**config.mk**
```make
export PLATFORM = ihp-sg13g2
export DESIGN_NAME = control_sequencer
export DESIGN_NICKNAME = d
export VERILOG_FILES = /design/src/rtl/control_sequencer.sv
export SDC_FILE = /design/constraint.sdc
export NUM_CORES = 1
export LEC_CHECK = 0
export ABC_CLOCK_PERIOD_IN_PS = 1330
export BUFFER_PORTS_ARGS = -buffer_cell sg13g2_buf_2
export CAP_MARGIN = 30
export CORE_AREA = 22 22 85 88
export DETAILED_ROUTE_END_ITERATION = 12
export DIE_AREA = 0 0 107 110
export PLACE_DENSITY = 0.62
export SETUP_SLACK_MARGIN = 0.4
export SYNTH_ARGS = -nofsm -noshare
export SYNTH_HDL_FRONTEND = slang
export SYNTH_SLANG_ARGS = --single-unit
export TNS_END_PERCENT = 100
```
**constraint.sdc**
```tcl
create_clock -name Clock -period 1.33 [get_ports Clock]
set_clock_uncertainty 0.2 [all_clocks]
set_input_delay 0.266 -clock Clock [delete_from_list [all_inputs] [get_ports Clock]]
set_output_delay 0.266 -clock Clock [all_outputs]
set_load 0.02 [all_outputs]
```
**src/rtl/control_sequencer.sv**
```systemverilog
// Hardwired control unit: two-byte instruction fetch into IR, then one or two
// execute cycles decoded from IROut that drive every datapath control input.
module control_sequencer #(
  parameter logic [5:0] HALT_OPCODE = 6'h3F
) (
  input  logic        Clock,
  input  logic        Reset,
  input  logic [15:0] IROut,
  input  logic [3:0]  FlagsOut,
  output logic [2:0]  RF_OutASel,
  output logic [2:0]  RF_OutBSel,
  output logic [2:0]  RF_FunSel,
  output logic [3:0]  RF_RegSel,
  output logic [3:0]  RF_ScrSel,
  output logic [4:0]  ALU_FunSel,
  output logic        ALU_WF,
  output logic [1:0]  ARF_OutCSel,
  output logic [1:0]  ARF_OutDSel,
  output logic [1:0]  ARF_FunSel,
  output logic [2:0]  ARF_RegSel,
  output logic        IR_LH,
  output logic        IR_Write,
  output logic        Mem_WR,
  output logic        Mem_CS,
  output logic [1:0]  MuxASel,
  output logic [1:0]  MuxBSel,
  output logic [1:0]  MuxCSel,
  output logic        MuxDSel,
  output logic [1:0]  DR_FunSel,
  output logic        DR_E,
  output logic [2:0]  SeqState,
  output logic        Halted
);

  typedef enum logic [2:0] {
    S_T0   = 3'd0,
    S_T1   = 3'd1,
    S_T2   = 3'd2,
    S_T3   = 3'd3,
    S_HALT = 3'd4
  } state_e;

  localparam logic [5:0] OP_BRA = 6'h00;
  localparam logic [5:0] OP_BNE = 6'h01;
  localparam logic [5:0] OP_IMM = 6'h02;
  localparam logic [5:0] OP_ADD = 6'h03;
  localparam logic [5:0] OP_STB = 6'h04;

  state_e state_q, state_d;

  logic [5:0] opcode;
  logic [1:0] rx, ry;
  logic       flag_z;
  logic       unused_ir_bits;

  assign opcode         = IROut[15:10];
  assign rx             = IROut[9:8];
  assign ry             = IROut[1:0];
  assign flag_z         = FlagsOut[3];
  assign unused_ir_bits = ^{IROut[7:2], FlagsOut[2:0]};

  // NOTE: state flops use non-blocking assignment so every flop samples the
  // pre-edge values regardless of process evaluation order.
  always_ff @(posedge Clock or posedge Reset) begin
    if (Reset) state_q <= S_T0;
    else       state_q <= state_d;
  end

  assign SeqState = state_q;

  // NOTE: every output and state_d gets a default before the case so no path
  // leaves a signal unassigned, which would otherwise infer a latch.
  always_comb begin
    state_d     = state_q;
    RF_OutASel  = 3'b000;
    RF_OutBSel  = 3'b000;
    RF_FunSel   = 3'b000;
    RF_RegSel   = 4'b0000;
    RF_ScrSel   = 4'b0000;
    ALU_FunSel  = 5'b00000;
    ALU_WF      = 1'b0;
    ARF_OutCSel = 2'b00;
    ARF_OutDSel = 2'b00;
    ARF_FunSel  = 2'b00;
    ARF_RegSel  = 3'b000;
    IR_LH       = 1'b0;
    IR_Write    = 1'b0;
    Mem_WR      = 1'b0;
    Mem_CS      = 1'b1;
    MuxASel     = 2'b00;
    MuxBSel     = 2'b00;
    MuxCSel     = 2'b00;
    MuxDSel     = 1'b0;
    DR_FunSel   = 2'b00;
    DR_E        = 1'b0;
    Halted      = 1'b0;

    case (state_q)
      S_T0, S_T1: begin
        ARF_OutDSel = 2'b00;
        Mem_CS      = 1'b0;
        Mem_WR      = 1'b0;
        IR_Write    = 1'b1;
        IR_LH       = (state_q == S_T1);
        ARF_RegSel  = 3'b100;
        ARF_FunSel  = 2'b01;
        state_d     = (state_q == S_T0) ? S_T1 : S_T2;
      end

      S_T2: begin
        state_d = S_T0;
        if (opcode == HALT_OPCODE) begin
          state_d = S_HALT;
        end else begin
          case (opcode)
            OP_BRA, OP_BNE: begin
              // BNE falls through to idle when the last flag write left Z set.
              if (opcode == OP_BRA || !flag_z) begin
                MuxBSel    = 2'b11;
                ARF_RegSel = 3'b100;
                ARF_FunSel = 2'b10;
              end
            end
            OP_IMM: begin
              MuxASel   = 2'b11;
              RF_FunSel = 3'b010;
              RF_RegSel = 4'b1000 >> rx;
            end
            OP_ADD: begin
              RF_OutASel = {1'b0, rx};
              RF_OutBSel = {1'b0, ry};
              MuxDSel    = 1'b0;
              ALU_FunSel = 5'b10100;
              ALU_WF     = 1'b1;
              state_d    = S_T3;
            end
            OP_STB: begin
              MuxBSel    = 2'b11;
              ARF_RegSel = 3'b010;
              ARF_FunSel = 2'b10;
              state_d    = S_T3;
            end
            default: ;
          endcase
        end
      end

      S_T3: begin
        state_d = S_T0;
        if (opcode == OP_ADD) begin
          // Flags were written at the T2 edge; writeback must not overwrite them.
          RF_OutASel = {1'b0, rx};
          RF_OutBSel = {1'b0, ry};
          MuxDSel    = 1'b0;
          ALU_FunSel = 5'b10100;
          MuxASel    = 2'b00;
          RF_FunSel  = 3'b010;
          RF_RegSel  = 4'b1000 >> rx;
        end else if (opcode == OP_STB) begin
          RF_OutASel  = {1'b0, rx};
          MuxDSel     = 1'b0;
          ALU_FunSel  = 5'b10000;
          MuxCSel     = 2'b00;
          ARF_OutDSel = 2'b10;
          Mem_CS      = 1'b0;
          Mem_WR      = 1'b1;
        end
      end

      S_HALT: begin
        Halted = 1'b1;
      end

      default: state_d = S_T0;
    endcase

    // Reset overrides decode so a reset mid-fetch never leaves memory selected.
    if (Reset) begin
      RF_OutASel  = 3'b000;
      RF_OutBSel  = 3'b000;
      RF_FunSel   = 3'b000;
      RF_RegSel   = 4'b0000;
      ALU_FunSel  = 5'b00000;
      ALU_WF      = 1'b0;
      ARF_OutDSel = 2'b00;
      ARF_FunSel  = 2'b00;
      ARF_RegSel  = 3'b000;
      IR_LH       = 1'b0;
      IR_Write    = 1'b0;
      Mem_WR      = 1'b0;
      Mem_CS      = 1'b1;
      MuxASel     = 2'b00;
      MuxBSel     = 2'b00;
      MuxCSel     = 2'b00;
      MuxDSel     = 1'b0;
      Halted      = 1'b0;
    end
  end

endmodule

```
==> results of run 1 <==
[repair_timing]
item,4_1_cts,5_1_grt
hold buffers,0,0
gates resized for setup,51,17
pin swaps,18,14
endpoints found under the setup margin,31,32
setup buffers,15,12
endpoints found under the hold margin,0,0
[layout make-up]
| cell class | count | area [um2] |
|---|---|---|
| clock buffers | 3 | 27.2 |
| clock inverters | 1 | 5.44 |
| fillers | 200 | 1510 |
| inverters | 7 | 43.5 |
| multi-input cells | 55 | 731 |
| flip-flops and latches | 3 | 152 |
| tie cells | 21 | 152 |
| repair buffers | 99 | 1420 |
[power by group through the flow]
stage / Clock, mW / Combinational [mW] / Sequential [mW]
detailed placement: 0 / 0.307 / 0.207
global route: 0.0801 / 0.783 / 0.198
floorplan: 0 / 0.170 / 0.216
global placement: 0 / 0.305 / 0.206
finish: 0.0747 / 0.749 / 0.194
CTS: 0.0740 / 0.646 / 0.193
[synth_stat cells, types with 3 or more instances]
master / instances / area (um2)
dfrbpq_1: 3 / 147
nand4_1: 4 / 43.5
nor3_1: 4 / 36.3
nand2_1: 6 / 43.5
nor2_1: 4 / 29.0
nor4_1: 8 / 87.1
a21oi_1: 6 / 54.4
buf_1: 26 / 189
inv_1: 7 / 38.1
[logic make-up (layout without fill, tap and decap cells)]
logic type	Yosys count	count (layout)	share of synthesized area, %
simple gates	44	44	47.3
buf+inv	33	110	24.2
compound gates	10	10	10.5
xor+xnor	1	1	1.55
flops	3	3	15.7
other cells	1	21	0.775
[path summary, 6_finish.rpt]
path / startpoint / to / depth (start not counted)
min: IROut[13] / SeqState[0] / 4
max: Reset / RF_RegSel[1] / 7
min in group asynchronous: Reset / SeqState[0] / 4
max in group asynchronous: Reset / SeqState[2] / 4
max reg2reg: SeqState[1] / SeqState[2] / 6
min reg2reg: SeqState[2] / SeqState[2] / 4
[per-layer routing]
metal	routed length, um	up-vias
Metal5	0	-
Metal1	-	471
Metal2	2830	419
Metal4	106	0
Metal3	2020	14
[critical path, delay by kind of cell]
family | cells | cell delay, ps
buffers and inverters | 4 | 410
and+or+nand+nor | 3 | 320
==> results.cfg, run 1 <==
[status]
status = complete, but fails checks
violations = setup timing

[logic_synthesis]
synth_seq_area_share_pct = 15.7
synth-seq-cells = 3
synth.cell_area_um2 = 936
ys.flop_type = dfrbpq_1
yosysWarnings = 1
synth_cell_types = 24
avgSynthCellArea_um2 = 10.2
synthCells = 92

[floorplanning]
fp.dieH_um = 110
tap_cells = 0
chipWidth_um = 107
core_area_um2 = 4040
row_count = 17
pin_count = 72
start_util_pct = 23.2
dieArea_um2 = 11800

[timing]
slew_headroom_pct = 92.8
maxSlewViolCount = 0
period_share_pct = 111
finalSetupViolCount = 22
hold_violations = 0
max_freq_ghz = 0.679
tns_ps = -1900
fin_ws_ps = -143
grt_setup_unrepaired = true
min_period_ps = 1470
drv_fanout = 0
hold_ws_ps = 248
worstMarginPinSlew_ps = 182

[routing]
routed_via_density = 4.78
drc = 0
dr.pass1.iters = 4
drtIter0Drc = 56
antenna_left = 0
totalWireLength_um = 4950
wl_per_cell_um = 26.2
num_vias = 904

[place]
placed_area_um2 = 1600
dp_worst_setup_slack_ps = -147
hpwl_um = 3380
dp.cells = 158
numPortBuffers = 41
globalplace.congestion = 0.558

[grt]
grtUsageTotal_pct = 5.19
use_metal4_pct = 0
grt_pass1_vias = 890
top_usage_layer = Metal2
grt_util_metal3_pct = 7.55
antenna_found_initial = 0
grt_start_max_net_pins = 8
use_metal2_pct = 13.9
grt-ovfl-total = 0
grt_pass1_wl_um = 6600

[min_path]
min_path_type = in -> reg

[pwr]
p_int_uw = 661
p_comb_share_pct = 73.6
sw_frac_of_total_pct = 35.0
p_total_mw = 1.02
ir_worst_vdd_v = 0.00252
leakagePower_nw = 127
switching_power_uw = 357
p_clk_share_pct = 7.3
cellPowerDensity_nw_per_um2 = 402
pwr-share-seq_pct = 19.1

[clocking]
cts_tree = built
clkTransAtPathRegs_ps = 30
cts_num_sinks = 3
clk_path_buf_depth = 2
clockRootBuffer = buf_2
htree_num_levels = 1
cts_buffers = 3
clkLatencyLatePin_ps = 130

[setup_path]
crit_required_ps = 860
worstSetupStartpointType = input pin
crit_top_cell = buf_2
critPathKind = in -> out
cp_max_fo = 5
crit_chain = buf_16, nor3_2, buf_2, nand2_2, buf_1, nor4_2, buf_2
worst-r2r-setup-slack_ps = 230
slowest_stage = nor3_2
end_kind = primary output
arrival_ps = 1010
max_stage_delay_ps = 140

[final_layout]
n_antenna_cell = 0
finalInstanceArea_um2 = 2530
area_growth_pct = 171
largest_reg_flops = 3
fin_nets = 212
most-common-layout-cells = buf_1 (38), buf_2 (31), buf_8 (25)
fin_util_pct = 62.7
stdcell_count = 189
drive_gt1_share_pct = 54.0
final_common_cell = buf_1

[flow_run]
maxCapViolCount = 0
Power figures use the tool's default switching activity.
==> run 2, diff against run 1 <==
CORE_AREA = 25 25 88 91   (was 22 22 85 88)
DIE_AREA = 0 0 113 116   (was 0 0 107 110)
==> run 2 against run 1 <==
The run still ends with setup timing unresolved. Worst hold slack better by 15 ps. Largest cell class unchanged. Final cell count is 2.6% lower. First-iteration DRC count is 34% higher. Fmax is 2.0% higher. Count of clock-buffer cells in the layout stayed put. Critical path depth stayed put. Flip-flop and latch count stayed put. Sequential share of layout area is 0.11 points higher.
==> results.cfg, run 2 (same netlist as run 1, synthesis figures left out) <==
[grt]
grtUsageTotal_pct = 4.77
grt_pass1_vias = 887
grt-ovfl-total = 0
grt_pass1_wl_um = 6700
grt_start_max_net_pins = 9
antenna_found_initial = 0

[timing]
grt_setup_unrepaired = true
period_share_pct = 109
slew_headroom_pct = 93.3
min_period_ps = 1440
fin_ws_ps = -115
hold_violations = 0
tns_ps = -1680
maxSlewViolCount = 0
drv_fanout = 0
max_freq_ghz = 0.692
finalSetupViolCount = 22
worstMarginPinSlew_ps = 169

[clocking]
holdBufCountCts = 0
cts_tree = built
clkTransAtPathRegs_ps = 30
htree_num_levels = 1
cts_num_sinks = 3
clockRootBuffer = buf_2
clk_path_buf_depth = 2
cts_buffers = 3
clkLatencyLatePin_ps = 140

[setup_path]
r2r_start = SeqState[0]
worstSetupStartpointType = input pin
crit_start = IROut[13]
crit_required_ps = 860
arrival_ps = 980
cp_max_fo = 4
end_kind = primary output
critPathKind = in -> out

[floorplanning]
dieArea_um2 = 13100
pin_count = 72
chipWidth_um = 113
tap_cells = 0
row_count = 17
core_area_um2 = 4010
fp.dieH_um = 116
start_util_pct = 23.3

[final_layout]
final_common_cell = buf_2
area_growth_pct = 166
finalInstanceArea_um2 = 2490
n_antenna_cell = 0
stdcell_count = 184
fin_nets = 207
largest_reg_flops = 3
most-common-layout-cells = buf_2 (34), buf_1 (31), buf_8 (24)
drive_gt1_share_pct = 56.5
fillers = 218

[pwr]
p_int_uw = 668
p_total_mw = 1.02
p_comb_share_pct = 73.1
sw_frac_of_total_pct = 34.8
p_clk_share_pct = 7.9
ir_worst_vdd_v = 0.00258
cellPowerDensity_nw_per_um2 = 412
pwr-share-seq_pct = 19.1
leakagePower_nw = 125
switching_power_uw = 357

[routing]
drtIter0Drc = 75
wl_per_cell_um = 26.0
dr.pass1.iters = 3
drc = 0
antenna_left = 0
num_vias = 868
routed_via_density = 4.72
totalWireLength_um = 4790

[status]
violations = setup timing
status = complete, but fails checks

[min_path]
hp-start = SeqState[1]
min_path_type = reg -> reg

[place]
dp.cells = 157
numPortBuffers = 41
hpwl_um = 3520
placed_area_um2 = 1590
globalplace.congestion = 0.591

[flow_run]
maxCapViolCount = 0
==> run 2: power groups by stage <==
stage	clock network [mW]	logic [mW]	registers, mW
finish	0.0807	0.749	0.195
global route	0.0900	0.790	0.199
CTS	0.0777	0.686	0.201
detailed placement	0	0.310	0.204
global placement	0	0.308	0.203
floorplan	0	0.170	0.216
==> run 2: metrics by stage <==
stage | util (%) | hold WS [ps] | setup WS [ps]
finish | 62.1 | 263 | -115
global route | 62.1 | 264 | -186
detailed placement | 39.8 | 108 | -151
CTS | 59.0 | 216 | -83.0
floorplan | - | 111 | -116
global placement | 39.8 | 106 | -112
==> run 2: critical path, stage by stage <==
cell and delay (ps):
buf_2 70, nor2_2 90, buf_2 100, nand4_1 120
buf_4 120, nor2_2 80, buf_2 120
==> run 2: timing repair <==
action,4_1_cts,5_1_grt
pin swaps,21,14
gates resized for setup,59,8
endpoints found under the setup margin,32,32
cloned,0,0
setup buffers,14,9
==> run 2: layer usage <==
layer | vias up | track usage (%) | wire (um)
Metal5 | - | 0 | 0
Metal4 | 0 | 0 | 52
Metal3 | 17 | 7.36 | 2090
Metal2 | 389 | 12.2 | 2640
Metal1 | 462 | - | -
==> run 2: path summary, 6_finish.rpt <==
kind	end	slack [ps]	depth (start not counted)
setup / recovery	Mem_WR	-110	7
hold reg to reg	SeqState[1]	260	3
min in group asynchronous	SeqState[2]	330	4
hold / removal	SeqState[1]	260	3
max in group asynchronous	SeqState[1]	570	4
setup reg to reg	SeqState[0]	260	7
==> run 2: cell type report <==
class	instances	area [um2]	area share, %
Sequential cell	3	152	6.12
Tie cell	21	152	6.12
Clock buffer	3	27.2	1.09
Clock inverter	1	5.44	0.219
Multi-Input combinational cell	55	735	29.5
Timing Repair Buffer	94	1370	55.2
Inverter	7	43.5	1.75
==> run 3, diff against run 2 <==
CAP_MARGIN = 0   (was 30)
SETUP_SLACK_MARGIN = not set   (was 0.4)
==> run 3 against run 2 <==
Core utilization decreased by 9.9 points. The flow still finishes with violations (setup timing). Die area unchanged. Critical path type unchanged. Worst setup slack improved by 7.9 ps.
==> results.cfg, run 3 (same netlist as run 1, synthesis figures left out) <==
[pwr]
switching_power_uw = 277
leakagePower_nw = 136
p_int_uw = 380
cellPowerDensity_nw_per_um2 = 314
p_comb_share_pct = 58.0
p_clk_share_pct = 12.0
pwr-share-seq_pct = 30.0
sw_frac_of_total_pct = 42.2
ir_worst_vdd_v = 0.00274

[floorplanning]
dieArea_um2 = 13100
start_util_pct = 23.3
chipWidth_um = 113
tap_cells = 0
row_count = 17
fp.dieH_um = 116
pin_count = 72
core_area_um2 = 4010

[place]
dp_worst_setup_slack_ps = -127
globalplace.congestion = 0.571
numPortBuffers = 41
placed_area_um2 = 1570
hpwl_um = 3480

[clocking]
cts_tree = built
clk_path_buf_depth = 2
cts_buffers = 3
htree_num_levels = 1
cts_num_sinks = 3
clkLatencyLatePin_ps = 140
clkTransAtPathRegs_ps = 30
clockRootBuffer = buf_2
holdBufCountCts = 0

[setup_path]
crit_required_ps = 860
worstSetupStartpointType = input pin
slowest_stage = buf_2
critPathKind = in -> out
crit_top_cell = buf_2
cp_max_fo = 3
max_stage_delay_ps = 130
r2r_start = SeqState[1]
end_kind = primary output
crit_start = IROut[14]
crit_chain = buf_16, nor3_2, buf_2, nand4_1, buf_1, a21oi_2, buf_2
arrival_ps = 970

[timing]
period_share_pct = 108
drv_fanout = 0
tns_ps = -1420
hold_ws_ps = 226
worstMarginPinSlew_ps = 157
finalSetupViolCount = 22
grt_setup_unrepaired = true
slew_headroom_pct = 93.8
fin_ws_ps = -107
min_period_ps = 1440
maxSlewViolCount = 0
hold_violations = 0
max_freq_ghz = 0.696

[routing]
antenna_left = 0
routed_via_density = 4.68
num_vias = 814
drtIter0Drc = 56
dr.pass1.iters = 4
drc = 0
wl_per_cell_um = 24.6
totalWireLength_um = 4290

[final_layout]
regArea_um2 = 152
fin_util_pct = 52.2
drive_gt1_share_pct = 46.6
multi_input_area_um2 = 688
largest_reg_flops = 3
fin_nets = 197
final_common_cell = buf_1
area_growth_pct = 124
n_antenna_cell = 0
fillers = 256
most-common-layout-cells = buf_1 (34), buf_2 (33), tielo (21)
finalInstanceArea_um2 = 2090

[grt]
grt_pass1_wl_um = 5720
grt_start_max_net_pins = 9
grt_pass1_vias = 825
antenna_found_initial = 0
grtUsageTotal_pct = 4.05
grt-ovfl-total = 0

[min_path]
min_path_type = reg -> reg
hp-start = SeqState[0]

[status]
violations = setup timing
status = complete, but fails checks

[flow_run]
maxCapViolCount = 0
[run 3: metrics by stage]
stage / instances / total power [mW]
3_3_place_gp: 160 / 0.491
6_report: 174 / 0.656
3_5_place_dp: 160 / 0.493
5_1_grt: 174 / 0.697
2_1_floorplan: 112 / 0.367
4_1_cts: 170 / 0.625
[run 3: path summary, 6_finish.rpt]
kind	end	slack, ps	cells past startpoint
min in group asynchronous	SeqState[2]	350	4
max in group asynchronous	SeqState[0]	550	4
worst min register to register	SeqState[2]	230	2
worst min-delay path	SeqState[2]	230	2
worst max-delay path	MuxBSel[0]	-110	7
worst max register to register	SeqState[1]	280	4
[run 3: final cells by class]
cell class | instances | area share, %
tie cells | 21 | 7.28
inverters | 7 | 1.91
repair buffers | 84 | 49.1
flip-flops and latches | 3 | 7.28
clock buffers | 3 | 1.30
clock inverters | 1 | 0.260
multi-input cells | 55 | 32.8
[run 3: layer usage]
metal | up-vias | wire [um] | GRT usage (%)
Metal1 | 440 | - | -
Metal2 | 368 | 2330 | 9.67
Metal3 | 6 | 1950 | 6.80
Metal4 | 0 | 6 | 0
Metal5 | - | 0 | 0
[run 3: worst max-delay path, delay by kind of cell]
family / cells / cell delay (ps)
AND/OR/NAND/NOR: 2 / 220
AO/OA/AOI/OAI: 1 / 90
buffers and inverters: 4 / 400
[run 3: what timing repair did]
action | 4_1_cts | 5_1_grt
setup endpoints to repair | 22 | 24
setup buffers | 6 | 4
resized for setup | 27 | 12
pin swaps | 18 | 9
[run 3: power by group through the flow]
stage	sequential (mW)	clock, mW	combinational [mW]
after global placement	0.201	0	0.290
after global routing	0.201	0.0882	0.408
after detailed placement	0.201	0	0.292
after floorplan	0.211	0	0.156
final	0.197	0.0788	0.381
after CTS	0.193	0.0747	0.358
